`config.mk`:
```
export PLATFORM = ihp-sg13g2
export DESIGN_NAME = net_msg_queue_flat
export DESIGN_NICKNAME = d
export VERILOG_FILES = /design/src/rtl/net_msg_pkg.sv /design/src/rtl/net_msg_queue_if.sv /design/src/rtl/net_msg_fifo.sv /design/src/rtl/net_msg_queue.sv /design/src/flat_wrapper.sv
export SDC_FILE = /design/constraint.sdc
export NUM_CORES = 1
export LEC_CHECK = 0
export ABC_AREA = 1
export BUFFER_PORTS_ARGS = -buffer_cell sg13g2_buf_1
export CAP_MARGIN = 20
export CELL_PAD_IN_SITES_DETAIL_PLACEMENT = 1
export CELL_PAD_IN_SITES_GLOBAL_PLACEMENT = 1
export CORE_UTILIZATION = 25
export CTS_BUF_LIST = sg13g2_buf_8
export DETAILED_ROUTE_END_ITERATION = 10
export GPL_TIMING_DRIVEN = 0
export HOLD_SLACK_MARGIN = 0.03
export MAX_ROUTING_LAYER = Metal4
export PLACE_DENSITY_LB_ADDON = 0.1
export SYNTH_ARGS = -nofsm -noshare
export SYNTH_HDL_FRONTEND = slang
export SYNTH_HIERARCHICAL = 1
export SYNTH_SLANG_ARGS = --single-unit
```
`constraint.sdc`:
```
create_clock -name CLK -period 1.8 [get_ports CLK]
set_input_delay 0.36 -clock CLK [delete_from_list [all_inputs] [get_ports CLK]]
set_output_delay 0.36 -clock CLK [all_outputs]
set_load 0.02 [all_outputs]
```
`src/rtl/net_msg_pkg.sv`:
```
// Shared definitions for the network message queue: message layout and head FSM states.
package net_msg_pkg;

    localparam int NET_MSG_W     = 122;
    localparam int CPL_LSB       = 120;
    localparam int CPL_W         = 2;
    localparam int TGT_PSO_LSB   = 96;
    localparam int TASK_ID_LSB   = 80;
    localparam int PROC_INDX_LSB = 64;
    localparam int PARAM_LSB     = 32;
    localparam int SRC_PSO_LSB   = 0;

    localparam logic [1:0] ST_IDLE    = 2'd0;
    localparam logic [1:0] ST_PRESENT = 2'd1;
    localparam logic [1:0] ST_GAP     = 2'd2;

    typedef enum logic [1:0] {
        IDLE    = ST_IDLE,
        PRESENT = ST_PRESENT,
        GAP     = ST_GAP
    } head_state_e;

    function automatic logic [CPL_W-1:0] msg_cpl(input logic [NET_MSG_W-1:0] msg);
        return msg[CPL_LSB +: CPL_W];
    endfunction

endpackage

```
`src/rtl/net_msg_queue_if.sv`:
```
// Link between the network write side and the messenger read side of the message queue.
interface net_msg_queue_if #(parameter int DEPTH = 8);
    import net_msg_pkg::*;

    logic                     INSTB;
    logic [NET_MSG_W-1:0]     INDATA;
    logic                     INRDY;
    logic                     NETREQ;
    logic [NET_MSG_W-1:0]     NETPARAM;
    logic                     NETMSGRD;
    logic                     OVFL;
    logic [7:0]               DROPCNT;
    logic [$clog2(DEPTH):0]   LEVEL;

    modport master (
        output INSTB, INDATA, NETMSGRD,
        input  INRDY, NETREQ, NETPARAM, OVFL, DROPCNT, LEVEL
    );

    modport slave (
        input  INSTB, INDATA, NETMSGRD,
        output INRDY, NETREQ, NETPARAM, OVFL, DROPCNT, LEVEL
    );

endinterface

```
`src/rtl/net_msg_fifo.sv`:
```
// Synchronous show-ahead FIFO; a push while full is taken only when a pop frees a slot at the same edge.
module net_msg_fifo #(
    parameter int DEPTH = 8,
    parameter int WIDTH = 122
) (
    input  logic                   clk,
    input  logic                   rst_n,
    input  logic                   push,
    input  logic                   pop,
    input  logic [WIDTH-1:0]       wdata,
    output logic [WIDTH-1:0]       rdata,
    output logic                   full,
    output logic                   empty,
    output logic [$clog2(DEPTH):0] level
);
    localparam int AW = $clog2(DEPTH);
    localparam logic [AW:0] FULL_LEVEL = (AW+1)'(DEPTH);

    logic [WIDTH-1:0] mem [DEPTH];
    logic [AW-1:0]    wr_ptr;
    logic [AW-1:0]    rd_ptr;
    logic             do_push;
    logic             do_pop;

    assign empty   = (level == '0);
    assign full    = (level == FULL_LEVEL);
    assign do_pop  = pop && !empty;
    assign do_push = push && (!full || do_pop);
    assign rdata   = mem[rd_ptr];

    always_ff @(posedge clk) begin
        if (do_push) begin
            mem[wr_ptr] <= wdata;
        end
    end

    always_ff @(posedge clk or negedge rst_n) begin
        if (!rst_n) begin
            wr_ptr <= '0;
            rd_ptr <= '0;
            level  <= '0;
        end else begin
            if (do_push) begin
                wr_ptr <= wr_ptr + 1'b1;
            end
            if (do_pop) begin
                rd_ptr <= rd_ptr + 1'b1;
            end
            if (do_push && !do_pop) begin
                level <= level + 1'b1;
            end else if (do_pop && !do_push) begin
                level <= level - 1'b1;
            end
        end
    end

endmodule

```
`src/rtl/net_msg_queue.sv`:
```
// Network message queue: a FIFO feeding a head register presented to the messenger.
// Define NETQ_PRIORITY_EN to add a 2-entry queue for CPL==0 messages that is served first.
module net_msg_queue #(
    parameter int DEPTH = 8
) (
    input logic             CLK,
    input logic             RESETn,
    net_msg_queue_if.slave  bus
);
    import net_msg_pkg::*;

    localparam int LW = $clog2(DEPTH) + 1;

    head_state_e          state;
    logic [NET_MSG_W-1:0] head;
    logic [NET_MSG_W-1:0] main_rdata;
    logic [NET_MSG_W-1:0] load_data;
    logic [LW-1:0]        main_level;
    logic                 main_full;
    logic                 main_empty;
    logic                 main_push;
    logic                 main_pop;
    logic                 main_drop;
    logic                 prio_empty;
    logic                 prio_drop;
    logic                 head_load;
    logic                 drop;
    logic                 ovfl;
    logic [7:0]           drop_cnt;

    assign head_load = (state == IDLE) && (!main_empty || !prio_empty);

`ifdef NETQ_PRIORITY_EN
    logic                 prio_sel;
    logic                 prio_pop;
    logic                 prio_full;
    logic [NET_MSG_W-1:0] prio_rdata;
    logic [1:0]           unused_prio_level;

    assign prio_sel  = (msg_cpl(bus.INDATA) == 2'd0);
    assign main_push = bus.INSTB && !prio_sel;
    assign prio_pop  = head_load && !prio_empty;
    assign main_pop  = head_load && prio_empty;
    assign load_data = prio_empty ? main_rdata : prio_rdata;
    assign prio_drop = bus.INSTB && prio_sel && prio_full && !prio_pop;

    net_msg_fifo #(.DEPTH(2), .WIDTH(NET_MSG_W)) u_prio_fifo (
        .clk   (CLK),
        .rst_n (RESETn),
        .push  (bus.INSTB && prio_sel),
        .pop   (prio_pop),
        .wdata (bus.INDATA),
        .rdata (prio_rdata),
        .full  (prio_full),
        .empty (prio_empty),
        .level (unused_prio_level)
    );
`else
    assign main_push  = bus.INSTB;
    assign main_pop   = head_load;
    assign load_data  = main_rdata;
    assign prio_empty = 1'b1;
    assign prio_drop  = 1'b0;
`endif

    net_msg_fifo #(.DEPTH(DEPTH), .WIDTH(NET_MSG_W)) u_main_fifo (
        .clk   (CLK),
        .rst_n (RESETn),
        .push  (main_push),
        .pop   (main_pop),
        .wdata (bus.INDATA),
        .rdata (main_rdata),
        .full  (main_full),
        .empty (main_empty),
        .level (main_level)
    );

    assign main_drop = main_push && main_full && !main_pop;
    assign drop      = main_drop || prio_drop;

    // Head only loads from IDLE, so a presented message never changes under the messenger.
    always_ff @(posedge CLK or negedge RESETn) begin
        if (!RESETn) begin
            state <= IDLE;
            head  <= '0;
        end else begin
            case (state)
                IDLE: begin
                    if (head_load) begin
                        head  <= load_data;
                        state <= PRESENT;
                    end
                end
                PRESENT: begin
                    if (bus.NETMSGRD) begin
                        state <= GAP;
                    end
                end
                GAP:     state <= IDLE;
                default: state <= IDLE;
            endcase
        end
    end

    always_ff @(posedge CLK or negedge RESETn) begin
        if (!RESETn) begin
            ovfl     <= 1'b0;
            drop_cnt <= '0;
        end else begin
            ovfl <= drop;
            if (drop && (drop_cnt != 8'hFF)) begin
                drop_cnt <= drop_cnt + 8'd1;
            end
        end
    end

    assign bus.INRDY    = !main_full;
    assign bus.NETREQ   = (state == PRESENT);
    assign bus.NETPARAM = head;
    assign bus.OVFL     = ovfl;
    assign bus.DROPCNT  = drop_cnt;
    assign bus.LEVEL    = main_level;

endmodule

```
`src/flat_wrapper.sv`:
```
// flat-port wrapper written by rule: the top's interface ports become plain ports
module net_msg_queue_flat import net_msg_pkg::*;
#(
    parameter int DEPTH = 8
)
  (CLK, RESETn, bus_INSTB, bus_INDATA, bus_NETMSGRD, bus_INRDY, bus_NETREQ, bus_NETPARAM, bus_OVFL, bus_DROPCNT, bus_LEVEL);
  net_msg_queue_if #(.DEPTH(DEPTH)) bus_i ();
  input logic CLK;
  input logic RESETn;
  input wire logic [$bits(bus_i.INSTB)-1:0] bus_INSTB;
  input wire logic [$bits(bus_i.INDATA)-1:0] bus_INDATA;
  input wire logic [$bits(bus_i.NETMSGRD)-1:0] bus_NETMSGRD;
  output wire logic [$bits(bus_i.INRDY)-1:0] bus_INRDY;
  output wire logic [$bits(bus_i.NETREQ)-1:0] bus_NETREQ;
  output wire logic [$bits(bus_i.NETPARAM)-1:0] bus_NETPARAM;
  output wire logic [$bits(bus_i.OVFL)-1:0] bus_OVFL;
  output wire logic [$bits(bus_i.DROPCNT)-1:0] bus_DROPCNT;
  output wire logic [$bits(bus_i.LEVEL)-1:0] bus_LEVEL;
  assign bus_i.INSTB = bus_INSTB;
  assign bus_i.INDATA = bus_INDATA;
  assign bus_i.NETMSGRD = bus_NETMSGRD;
  assign bus_INRDY = bus_i.INRDY;
  assign bus_NETREQ = bus_i.NETREQ;
  assign bus_NETPARAM = bus_i.NETPARAM;
  assign bus_OVFL = bus_i.OVFL;
  assign bus_DROPCNT = bus_i.DROPCNT;
  assign bus_LEVEL = bus_i.LEVEL;
  net_msg_queue #(.DEPTH(DEPTH)) u_core (.CLK(CLK), .RESETn(RESETn), .bus(bus_i));
endmodule
```
==> out/results.ini, run 1 <==
[power]
switching_power_mw = 41.3
p_clk_share_pct = 13.5
peakVddDrop_mv = 29.7
power.density_nw_per_um2 = 944
internal_power_mw = 76.6
power_frac_seq_pct = 45.1
p_sw_share_pct = 35.0
totalPowerFinal_mw = 118
combPwrFrac_pct = 41.4
p_leak_nw = 15900

[timing]
hold_slack_ns = 0.149
fmax_ghz = 0.475
relSlewSlack_pct = 61.6
setup_viol = 933
final.min_clock_period_ns = 2.10
skew_ns = 0.0354
max_slew.worst_pin.slew_ns = 0.963
setup_ws_ns = -0.304
drv_slew = 0
period_share_pct = 117
drv_fanout = 6
finalHoldViolCount = 0
setup_tns_ns = -92.25
rsz0062_at_grt = yes

[grt]
track_usage_pct = 17.8
antenna_found_initial = 36
grt-ovfl-total = 0
grt_max_degree = 17
grt_pass1_vias = 47500
grt_pass1_wl_um = 548000

[floorplan]
die_y_um = 647
core-area_um2 = 372000
io-pin-count = 263
initial_core_util_pct = 25.2
die_x_um = 647
row_count = 161
die_area_um2 = 419000
tapCellCount = 0

[layout]
area_growth_pct = 33.2
nets = 7340
utilization_pct = 33.5
fin_cells = 7255
regArea_um2 = 54800
finalInstanceArea_um2 = 125000
drive_gt1_share_pct = 18.3
nFillCells = 25700
multi_input_area_um2 = 30500

[route]
wirelength_um = 430000
vias = 45400
first_pass_iters = 7
drt-initial-drc-count = 3358
ant_nets = 0
drcViolationCount = 0
wl_per_cell_um = 59.3
via_per_inst = 6.26

[place]
place_hpwl_um = 338000
pre_cts_slack_ns = -3.45
port_buffers = 246
gp_congestion = 0.570
placed_cell_area_um2 = 106000
dp_cells = 6740

[worst_setup_path]
critPathRequiredTime_ns = 2.18
critPathKind = reg -> reg
crit_slowest_cell = buf_1
path_buf_inv = 3
path_cells = buf_8 > buf_1 > buf_1 > a21oi_1 > a221oi_1 > a21oi_2 > mux2_1
cp_max_fo = 9
start_kind = flip-flop
cp_top_family = buffers and inverters
crit_arrival_ns = 2.49
cp_common_cell = buf_1
slowest_delay_ns = 0.79
end_kind = flip-flop

[synthesis]
syn_area_per_cell_um2 = 18.4
ys.flop_type = dfrbpq_1
synth_top_area_cell = dfrbpq_1
synth_area_um2 = 93700
yosysSeqAreaShare_pct = 58.5
ys_ff_latch = 1119
synth.top_cell.area_share_pct = 58.5
synth_area_leaders = dfrbpq_1 (58%), o21ai_1 (9.6%), nand2_1 (6.6%)
yosysWarnings = 5
synth.most_common_cell = dfrbpq_1
synth_common_cells = dfrbpq_1 (1119), o21ai_1 (996), nand2_1 (851)
postSynthCellCount = 5107
synth.distinct_cells = 35

[worst_hold_path]
hold_class = in -> reg

[clock_tree]
clk_pin_slew_worst_paths_ns = 0.04
clock_latency_ns = 0.53
h-tree-depth = 5
cts-root-buf = buf_8
cts_made_buffers = 190
numClockSinks = 1119
cts_tree = done
clockBufferDepth = 4

[outcome]
violations = fanout limit, setup timing
status = finished, violations left

[run]
maxCapViolCount = 0

==> worst reg2reg max path: cells and delay by family (launching register included) <==
kind                   cells  stage delay, ns
DFF                        1            0.19
muxes                      1            0.14
buffers and inverters      3            1.19
AOI/OAI and AO/OA          3            0.43
==> final cells by class <==
class,instances,share of cell area [%]
tie cells,976,5.67
flip-flops and latches,1119,43.9
diodes,23,0.100
inverters,416,1.84
clock buffers,203,3.83
repair buffers,951,12.9
clock inverters,7,0.0334
multi-input cells,3150,24.4
plain buffers,410,7.25
==> routing by layer <==
metal	wire length, µm	track usage, %	share of wire (%)
Metal2	204000	28.7	47
Metal3	211000	23.2	49
Metal4	15600	0.196	3.6
Metal5	0	-	0
==> cell usage in the layout, fill, tap and decap left out <==
cell and instances:
a21o_1 20, a21oi_1 331, a21oi_2 155, a221oi_1 183
a22oi_1 127, and2_1 1, antennanp 23, buf_1 465
buf_16 220, buf_2 138, buf_4 135, buf_8 484
dfrbpq_1 1113, dfrbpq_2 6, dlygate4sd3_1 122, inv_1 414
inv_2 5, inv_4 3, inv_8 1, mux2_1 122
nand2_1 757, nand2_2 114, nand2b_1 2, nand3_1 10
nand3b_1 1, nand4_1 5, nor2_1 220, nor2_2 53
nor2b_1 23, nor2b_2 1, nor3_1 3, nor3_2 4
nor4_1 9, nor4_2 2, o21ai_1 996, tiehi 976
xnor2_1 9, xor2_1 2
==> state kept, by name, indices dropped and copies added, names as in the netlist <==
register,count
u_core/bus.DROPCNT,8
u_core/bus.NETPARAM,122
u_core/bus.OVFL,1
u_core/state,2
u_core/u_main_fifo/level,4
u_core/u_main_fifo/mem,976
u_core/u_main_fifo/rd_ptr,3
u_core/u_main_fifo/wr_ptr,3
==> power by group through the flow <==
stage / Combinational (mW) / Sequential, mW / Clock (mW)
after floorplan: 18.7 / 53.3 / 0
after global placement: 37.0 / 53.3 / 0
after detailed placement: 41.0 / 53.4 / 0
after CTS: 46.1 / 53.1 / 15.9
after global routing: 52.5 / 53.9 / 16.9
final: 48.8 / 53.2 / 15.9
==> path summary, 6_finish.rpt <==
path                       slack [ns]                    startpoint  cells after the start                        endpoint
setup / recovery                -0.30  u_core/u_main_fifo/rd_ptr[1]                      7         u_core/bus.NETPARAM[54]
hold / removal                   0.15               bus_INDATA[121]                      3  u_core/u_main_fifo/mem[7][121]
setup reg to reg                -0.30  u_core/u_main_fifo/rd_ptr[1]                      7         u_core/bus.NETPARAM[54]
hold reg to reg                  0.29               u_core/state[1]                      1                 u_core/state[1]
max in group asynchronous        0.06                        RESETn                      6         u_core/bus.NETPARAM[93]
min in group asynchronous        0.96                        RESETn                      3         u_core/bus.NETPARAM[70]
==> what timing repair did <==
action,CTS,global route
hold buffers,122,0
setup buffers,102,79
gates resized for setup,1026,381
endpoints found under the setup margin,1109,1114
hold endpoints to repair,244,0
pin swaps,24,44
==> cells by family after synthesis <==
logic type	synth area share, %
AO/OA/AOI/OAI	19.3
AND/OR/NAND/NOR	9.71
flip-flops	58.5
buffers and inverters	10.0
multiplexers	2.36
XOR/XNOR	0.170
other	0.00774
No activity file was read; power rests on OpenSTA's default activity.
==> run 2: changes to the inputs <==
clock period = 1.98 ns   (was 1.8 ns; I/O delays follow)
==> run 2 against run 1 <==
The flow still finishes with violations (fanout limit, setup timing). Cell count is 1.4% higher. Non-clock buffer count up 103. Clock skew shrank 0.00081 ns. Register-to-register slack improved by 0.21 ns. Critical path depth rose by 16. Sequential cell count unchanged. Die area stayed put. Sequential share of layout area fell by 2.5 points. Fmax rose by 1.4%. Global-route usage barely moved. Clock power is 9% lower. Wire length rose by 0.99%. Critical path type unchanged. Critical endpoint is now u_core/u_main_fifo/mem[0][88]. Largest cell class unchanged. Highest routed layer unchanged.
==> out/results.ini, run 2 (same netlist as run 1, synthesis figures left out) <==
[layout]
multi_input_area_um2 = 31600
drive_gt1_share_pct = 23.5
final_common_cell = dfrbpq_1
layout_common_cells = dfrbpq_1 (1114), o21ai_1 (996), tiehi (976), nand2_1 (553), buf_8 (465)
fin_cells = 7354
area_growth_pct = 41.2
nets = 7443
nFillCells = 25200
largest-register = u_core/u_main_fifo/mem
utilization_pct = 35.5
regArea_um2 = 54800
largest_register_ffs = 976

[grt]
grt_max_degree = 17
antenna_found_initial = 33
grt-ovfl-total = 0
track_usage_pct = 17.8
grt_pass1_vias = 47500
grt_pass1_wl_um = 548000

[worst_setup_path]
start_kind = flip-flop
critPathRequiredTime_ns = 2.36
path_buf_inv = 16
crit_slowest_cell = dfrbpq_2
path_depth = 23
end_kind = flip-flop
path_cells = nor2_2 > nand2_2 > buf_1 > inv_2 > nor3_2 > buf_8 > buf_16 > buf_16 > inv_4 > nand3_1 > nand2_2 > buf_8 > buf_8 > nor4_2 > buf_8 > buf_16 > buf_16 > buf_16 > buf_16 > buf_16 > buf_16 > buf_16 > o21ai_1
cp_top_family = buffers and inverters
slowest_delay_ns = 0.20
r2r_cells = 23
cp_max_fo = 8
cp_common_cell = buf_16
critPathKind = reg -> reg
crit_arrival_ns = 2.46

[timing]
setup_tns_ns = -8.67
setup_viol = 310
max_slew.worst_pin.slew_ns = 0.554
finalHoldViolCount = 0
hold_slack_ns = 0.140
drv_fanout = 4
setup_ws_ns = -0.0947
skew_ns = 0.0346
rsz0062_at_grt = yes
period_share_pct = 105
drv_slew = 0
fmax_ghz = 0.482
relSlewSlack_pct = 77.9
final.min_clock_period_ns = 2.07

[floorplan]
initial_core_util_pct = 25.2
tapCellCount = 0
die_x_um = 647
core-area_um2 = 372000
io-pin-count = 263
row_count = 161
die_y_um = 647
die_area_um2 = 419000

[route]
first_pass_iters = 5
drt-initial-drc-count = 3387
via_per_inst = 6.25
ant_nets = 0
vias = 45900
drcViolationCount = 0
wl_per_cell_um = 59.1
wirelength_um = 435000

[place]
dp_cells = 6740
pre_cts_slack_ns = -3.27
gp_congestion = 0.570
place_hpwl_um = 338000
port_buffers = 246

[power]
p_leak_nw = 15600
peakVddDrop_mv = 21.2
power.density_nw_per_um2 = 834

[run]
maxCapViolCount = 0

[outcome]
violations = fanout limit, setup timing
status = finished, violations left

[clock_tree]
cts_made_buffers = 190
clock_latency_ns = 0.53
numClockSinks = 1119
clockBufferDepth = 4
cts_tree = done
cts-root-buf = buf_8
h-tree-depth = 5
clk_pin_slew_worst_paths_ns = 0.04

[worst_hold_path]
hold_class = in -> reg
holdPathStages = 3

run 2: worst register-to-register path, stage delays in order (launching register included):
cell      delay [ns]
dfrbpq_2        0.20
nor2_2          0.04
nand2_2         0.04
buf_1           0.07
inv_2           0.03
nor3_2          0.09
buf_8           0.10
buf_16          0.07
buf_16          0.06
inv_4           0.02
nand3_1         0.06
nand2_2         0.06
buf_8           0.10
buf_8           0.09
nor4_2          0.13
buf_8           0.13
buf_16          0.08
buf_16          0.08
buf_16          0.10
buf_16          0.09
buf_16          0.06
buf_16          0.07
buf_16          0.08
o21ai_1         0.07
run 2: what timing repair did:
action / CTS / global route
pin swaps: 25 / 72
setup endpoints to repair: 1109 / 1072
endpoints found under the hold margin: 233 / 1
setup buffers: 100 / 216
cloned: 0 / 0
resized for setup: 1004 / 1117
hold buffers: 116 / 1
run 2: power by group:
group	switching [mW]	total (mW)	internal [mW]
Sequential	3.28	48.5	45.3
Clock	6.86	14.5	7.59
Combinational	28.3	47.3	19.0
Total	38.4	110	71.9
run 2: final timing paths:
| kind | start | end | slack [ns] |
|---|---|---|---|
| worst max-delay path | u_core/u_main_fifo/level[2] | u_core/u_main_fifo/mem[0][88] | -0.09 |
| worst min-delay path | bus_INDATA[3] | u_core/u_main_fifo/mem[4][3] | 0.14 |
| worst max register to register | u_core/u_main_fifo/level[2] | u_core/u_main_fifo/mem[0][88] | -0.09 |
| worst min register to register | u_core/state[1] | u_core/state[1] | 0.29 |
| max in group asynchronous | RESETn | u_core/bus.NETPARAM[94] | 0.21 |
| min in group asynchronous | RESETn | u_core/bus.NETPARAM[70] | 0.92 |
run 2: final cells by class:
cell class | count | area share, %
Buffer | 386 | 6.93
Sequential cell | 1119 | 41.4
Tie cell | 976 | 5.35
Clock buffer | 203 | 3.62
Inverter | 416 | 1.74
Clock inverter | 7 | 0.0315
Timing Repair Buffer | 1078 | 16.9
Multi-Input combinational cell | 3150 | 23.9
Antenna cell | 19 | 0.0781
run 2: per-layer routing:
metal   vias up  GRT usage, %  wire (µm)  share of wire [%]
Metal3     1198          23.2     213000                 49
Metal2    22900          28.6     206000                 47
Metal1    21800             -          -                  -
Metal4        0         0.224      15800                3.6
Metal5        -             -          0                  0
run 2: stage by stage:
stage                     total power, mW  cell area [µm²]
after floorplan                      65.4           101000
after global placement               82.2           103000
after detailed placement             85.9           106000
after CTS                             104           120000
after global routing                  115           132000
final                                 110           132000
==> run 3: changes to the inputs <==
SYNTH_HIERARCHICAL = not set   (was 1)
==> run 3 against run 2 <==
The flow finishes with violations (fanout limit). Synthesized area grew 2.4%. Highest routed layer unchanged. Sequential share of layout area rose by 6.7 points. Power is 13% lower. Hold slack improved by 0.065 ns. Core utilization is 5.7 points lower. Largest power group unchanged. Synthesized cell count rose by 6.2%. Clock skew rose by 0.0046 ns. Critical endpoint is now u_core.bus.NETPARAM[60]. Die area is 2.3% higher. First-iteration DRC count is 25% lower. Critical path type unchanged. Combinational power fell by 27%. Largest cell class unchanged. Wire length down 13%.
==> out/results.ini, run 3 <==
[layout]
nets = 7392
drive_gt1_share_pct = 10.6
largest-register = u_core.u_main_fifo.mem
final_common_cell = o21ai_1
diodes = 0
regArea_um2 = 54800
utilization_pct = 29.9
nFillCells = 27300
fin_cells = 7289
layout_common_cells = o21ai_1 (1179), nand2_1 (1126), dfrbpq_1 (1119), tiehi (976), buf_1 (558)
largest_register_ffs = 976
multi_input_area_um2 = 30900
area_growth_pct = 18.7

[clock_tree]
cts_made_buffers = 191
clockBufferDepth = 4
cts-root-buf = buf_8
clock_latency_ns = 0.54
clk_pin_slew_worst_paths_ns = 0.04
h-tree-depth = 5
numClockSinks = 1119
cts_tree = done

[worst_setup_path]
start_kind = flip-flop
critPathRequiredTime_ns = 2.34
end_kind = flip-flop
cp_max_fo = 8
r2r_cells = 10
crit_arrival_ns = 2.29
critPathKind = reg -> reg

[route]
wirelength_um = 377000
drcViolationCount = 0
via_per_inst = 6.07
vias = 44300
wl_per_cell_um = 51.8
first_pass_iters = 5
drt-initial-drc-count = 2529
ant_nets = 0

[timing]
relSlewSlack_pct = 72.8
setup_tns_ns = 0
period_share_pct = 97.2
drv_fanout = 1
drv_slew = 0
rsz0062_at_grt = yes
max_slew.worst_pin.slew_ns = 0.683
skew_ns = 0.0392
final.min_clock_period_ns = 1.92
finalHoldViolCount = 0
setup_viol = 0
fmax_ghz = 0.520

[floorplan]
tapCellCount = 0
die_x_um = 655
io-pin-count = 263
die_area_um2 = 429000
initial_core_util_pct = 25.2
die_y_um = 655
core-area_um2 = 382000
row_count = 163

[place]
place_hpwl_um = 294000
dp_cells = 7063
port_buffers = 262
gp_congestion = 0.570

[synthesis]
syn_area_per_cell_um2 = 17.7
yosysWarnings = 1
muxShareOfSynthArea_pct = 0
synth_compound_area_share_pct = 14.1
yosysSeqAreaShare_pct = 57.1
synth.top_cell.area_share_pct = 57.1
synth.most_common_cell = o21ai_1
synth_comb_area_leader = simple AND/OR/NAND/NOR gates
ys_ff_latch = 1119
synthSimpleGateAreaFrac_pct = 18.0
synth_area_um2 = 96000
postSynthCellCount = 5422
synth_area_leaders = dfrbpq_1 (57%), o21ai_1 (11%), nand2_1 (8.5%)
synth_common_cells = o21ai_1 (1179), nand2_1 (1126), dfrbpq_1 (1119)
synth_top_area_cell = dfrbpq_1
synth.distinct_cells = 28
synthXorXnorAreaFrac_pct = 0.181
ys.flop_type = dfrbpq_1

[run]
maxCapViolCount = 0

[grt]
track_usage_pct = 15.3
grt_max_degree = 17
grt_pass1_wl_um = 495000
grt_pass1_vias = 47400
grt-ovfl-total = 0
antenna_found_initial = 8

[outcome]
violations = fanout limit
status = finished, violations left

[power]
power.density_nw_per_um2 = 846
p_leak_nw = 16800
peakVddDrop_mv = 16.0

[worst_hold_path]
holdPathStages = 3
hold_class = in -> reg

==> run 3: cell types whose count changed after synthesis, sizes merged, moves of 23 or more <==
cell | before | now
a21oi | 486 | 160
a221oi | 183 | 39
a22oi | 127 | 71
inv | 416 | 277
mux2 | 122 | 0
nand2 | 871 | 1133
nand2b | 2 | 411
nand3 | 10 | 519
nor2 | 273 | 62
nor2b | 24 | 1
o21ai | 996 | 1179
==> run 3: worst paths after layout <==
check,startpoint,to,slack (ns)
worst max-delay path,u_core.u_main_fifo.rd_ptr[1],u_core.bus.NETPARAM[60],0.06
worst min-delay path,bus_INDATA[82],u_core.u_main_fifo.mem[2][82],0.20
worst max register to register,u_core.u_main_fifo.rd_ptr[1],u_core.bus.NETPARAM[60],0.06
worst min register to register,u_core.u_main_fifo.mem[5][41],u_core.u_main_fifo.mem[5][41],0.29
max in group asynchronous,RESETn,u_core.state[0],0.27
min in group asynchronous,RESETn,u_core.bus.NETPARAM[41],0.98
==> run 3: final cells by class <==
type / instances / share of cell area (%)
clock inverters: 9 / 0.0462
flip-flops and latches: 1119 / 48.1
tie cells: 976 / 6.21
repair buffers: 676 / 5.10
plain buffers: 429 / 7.78
inverters: 277 / 1.33
multi-input cells: 3596 / 27.1
clock buffers: 207 / 4.28
==> run 3: worst max-delay path, stage by stage (launching register included) <==
cell and delay [ns]:
dfrbpq_1 0.19, inv_1 0.04, buf_4 0.08, buf_2 0.18, buf_4 0.18, buf_1 0.18, buf_1 0.30, nand3_1 0.15
nand3_1 0.07, nand3_1 0.31, o21ai_1 0.09
==> run 3: metal layers <==
layer	routed length, µm	global-route usage [%]	up-vias
Metal5	0	-	-
Metal4	7940	0.247	0
Metal3	182000	19.6	672
Metal2	187000	25.1	21800
Metal1	-	-	21800
==> run 3: cells by family (layout without fill, tap and decap cells) <==
kind of cell / Yosys count / after routing
simple gates: 2134 / 2134
compound gates: 1450 / 1450
flops: 1119 / 1119
buf+inv: 706 / 1598
xor+xnor: 12 / 12
other cells: 1 / 976
==> run 3: per-stage QoR <==
step	hold WS [ns]	cell area [µm²]	total power, mW	setup WS (ns)
finish	0.205	114000	96.5	0.0556
floorplan	0.261	103000	64.6	0.669
global route	0.0797	114000	102	-0.00604
detailed placement	0.278	108000	81.7	-1.06
CTS	0.0788	113000	96.5	0.00121
global placement	0.274	105000	78.5	-3.60
==> run 3: where the power goes <==
group / internal (mW) / switching [mW]
clock: 7.74 / 6.84
combinational: 11.5 / 23.0
sequential: 44.4 / 3.01
==> run 3: repair_timing <==
item,4_1_cts,5_1_grt
endpoints found under the setup margin,961,522
pin swaps,9,10
setup buffers,3,5
endpoints found under the hold margin,3,0
resized for setup,160,142
hold buffers,2,0
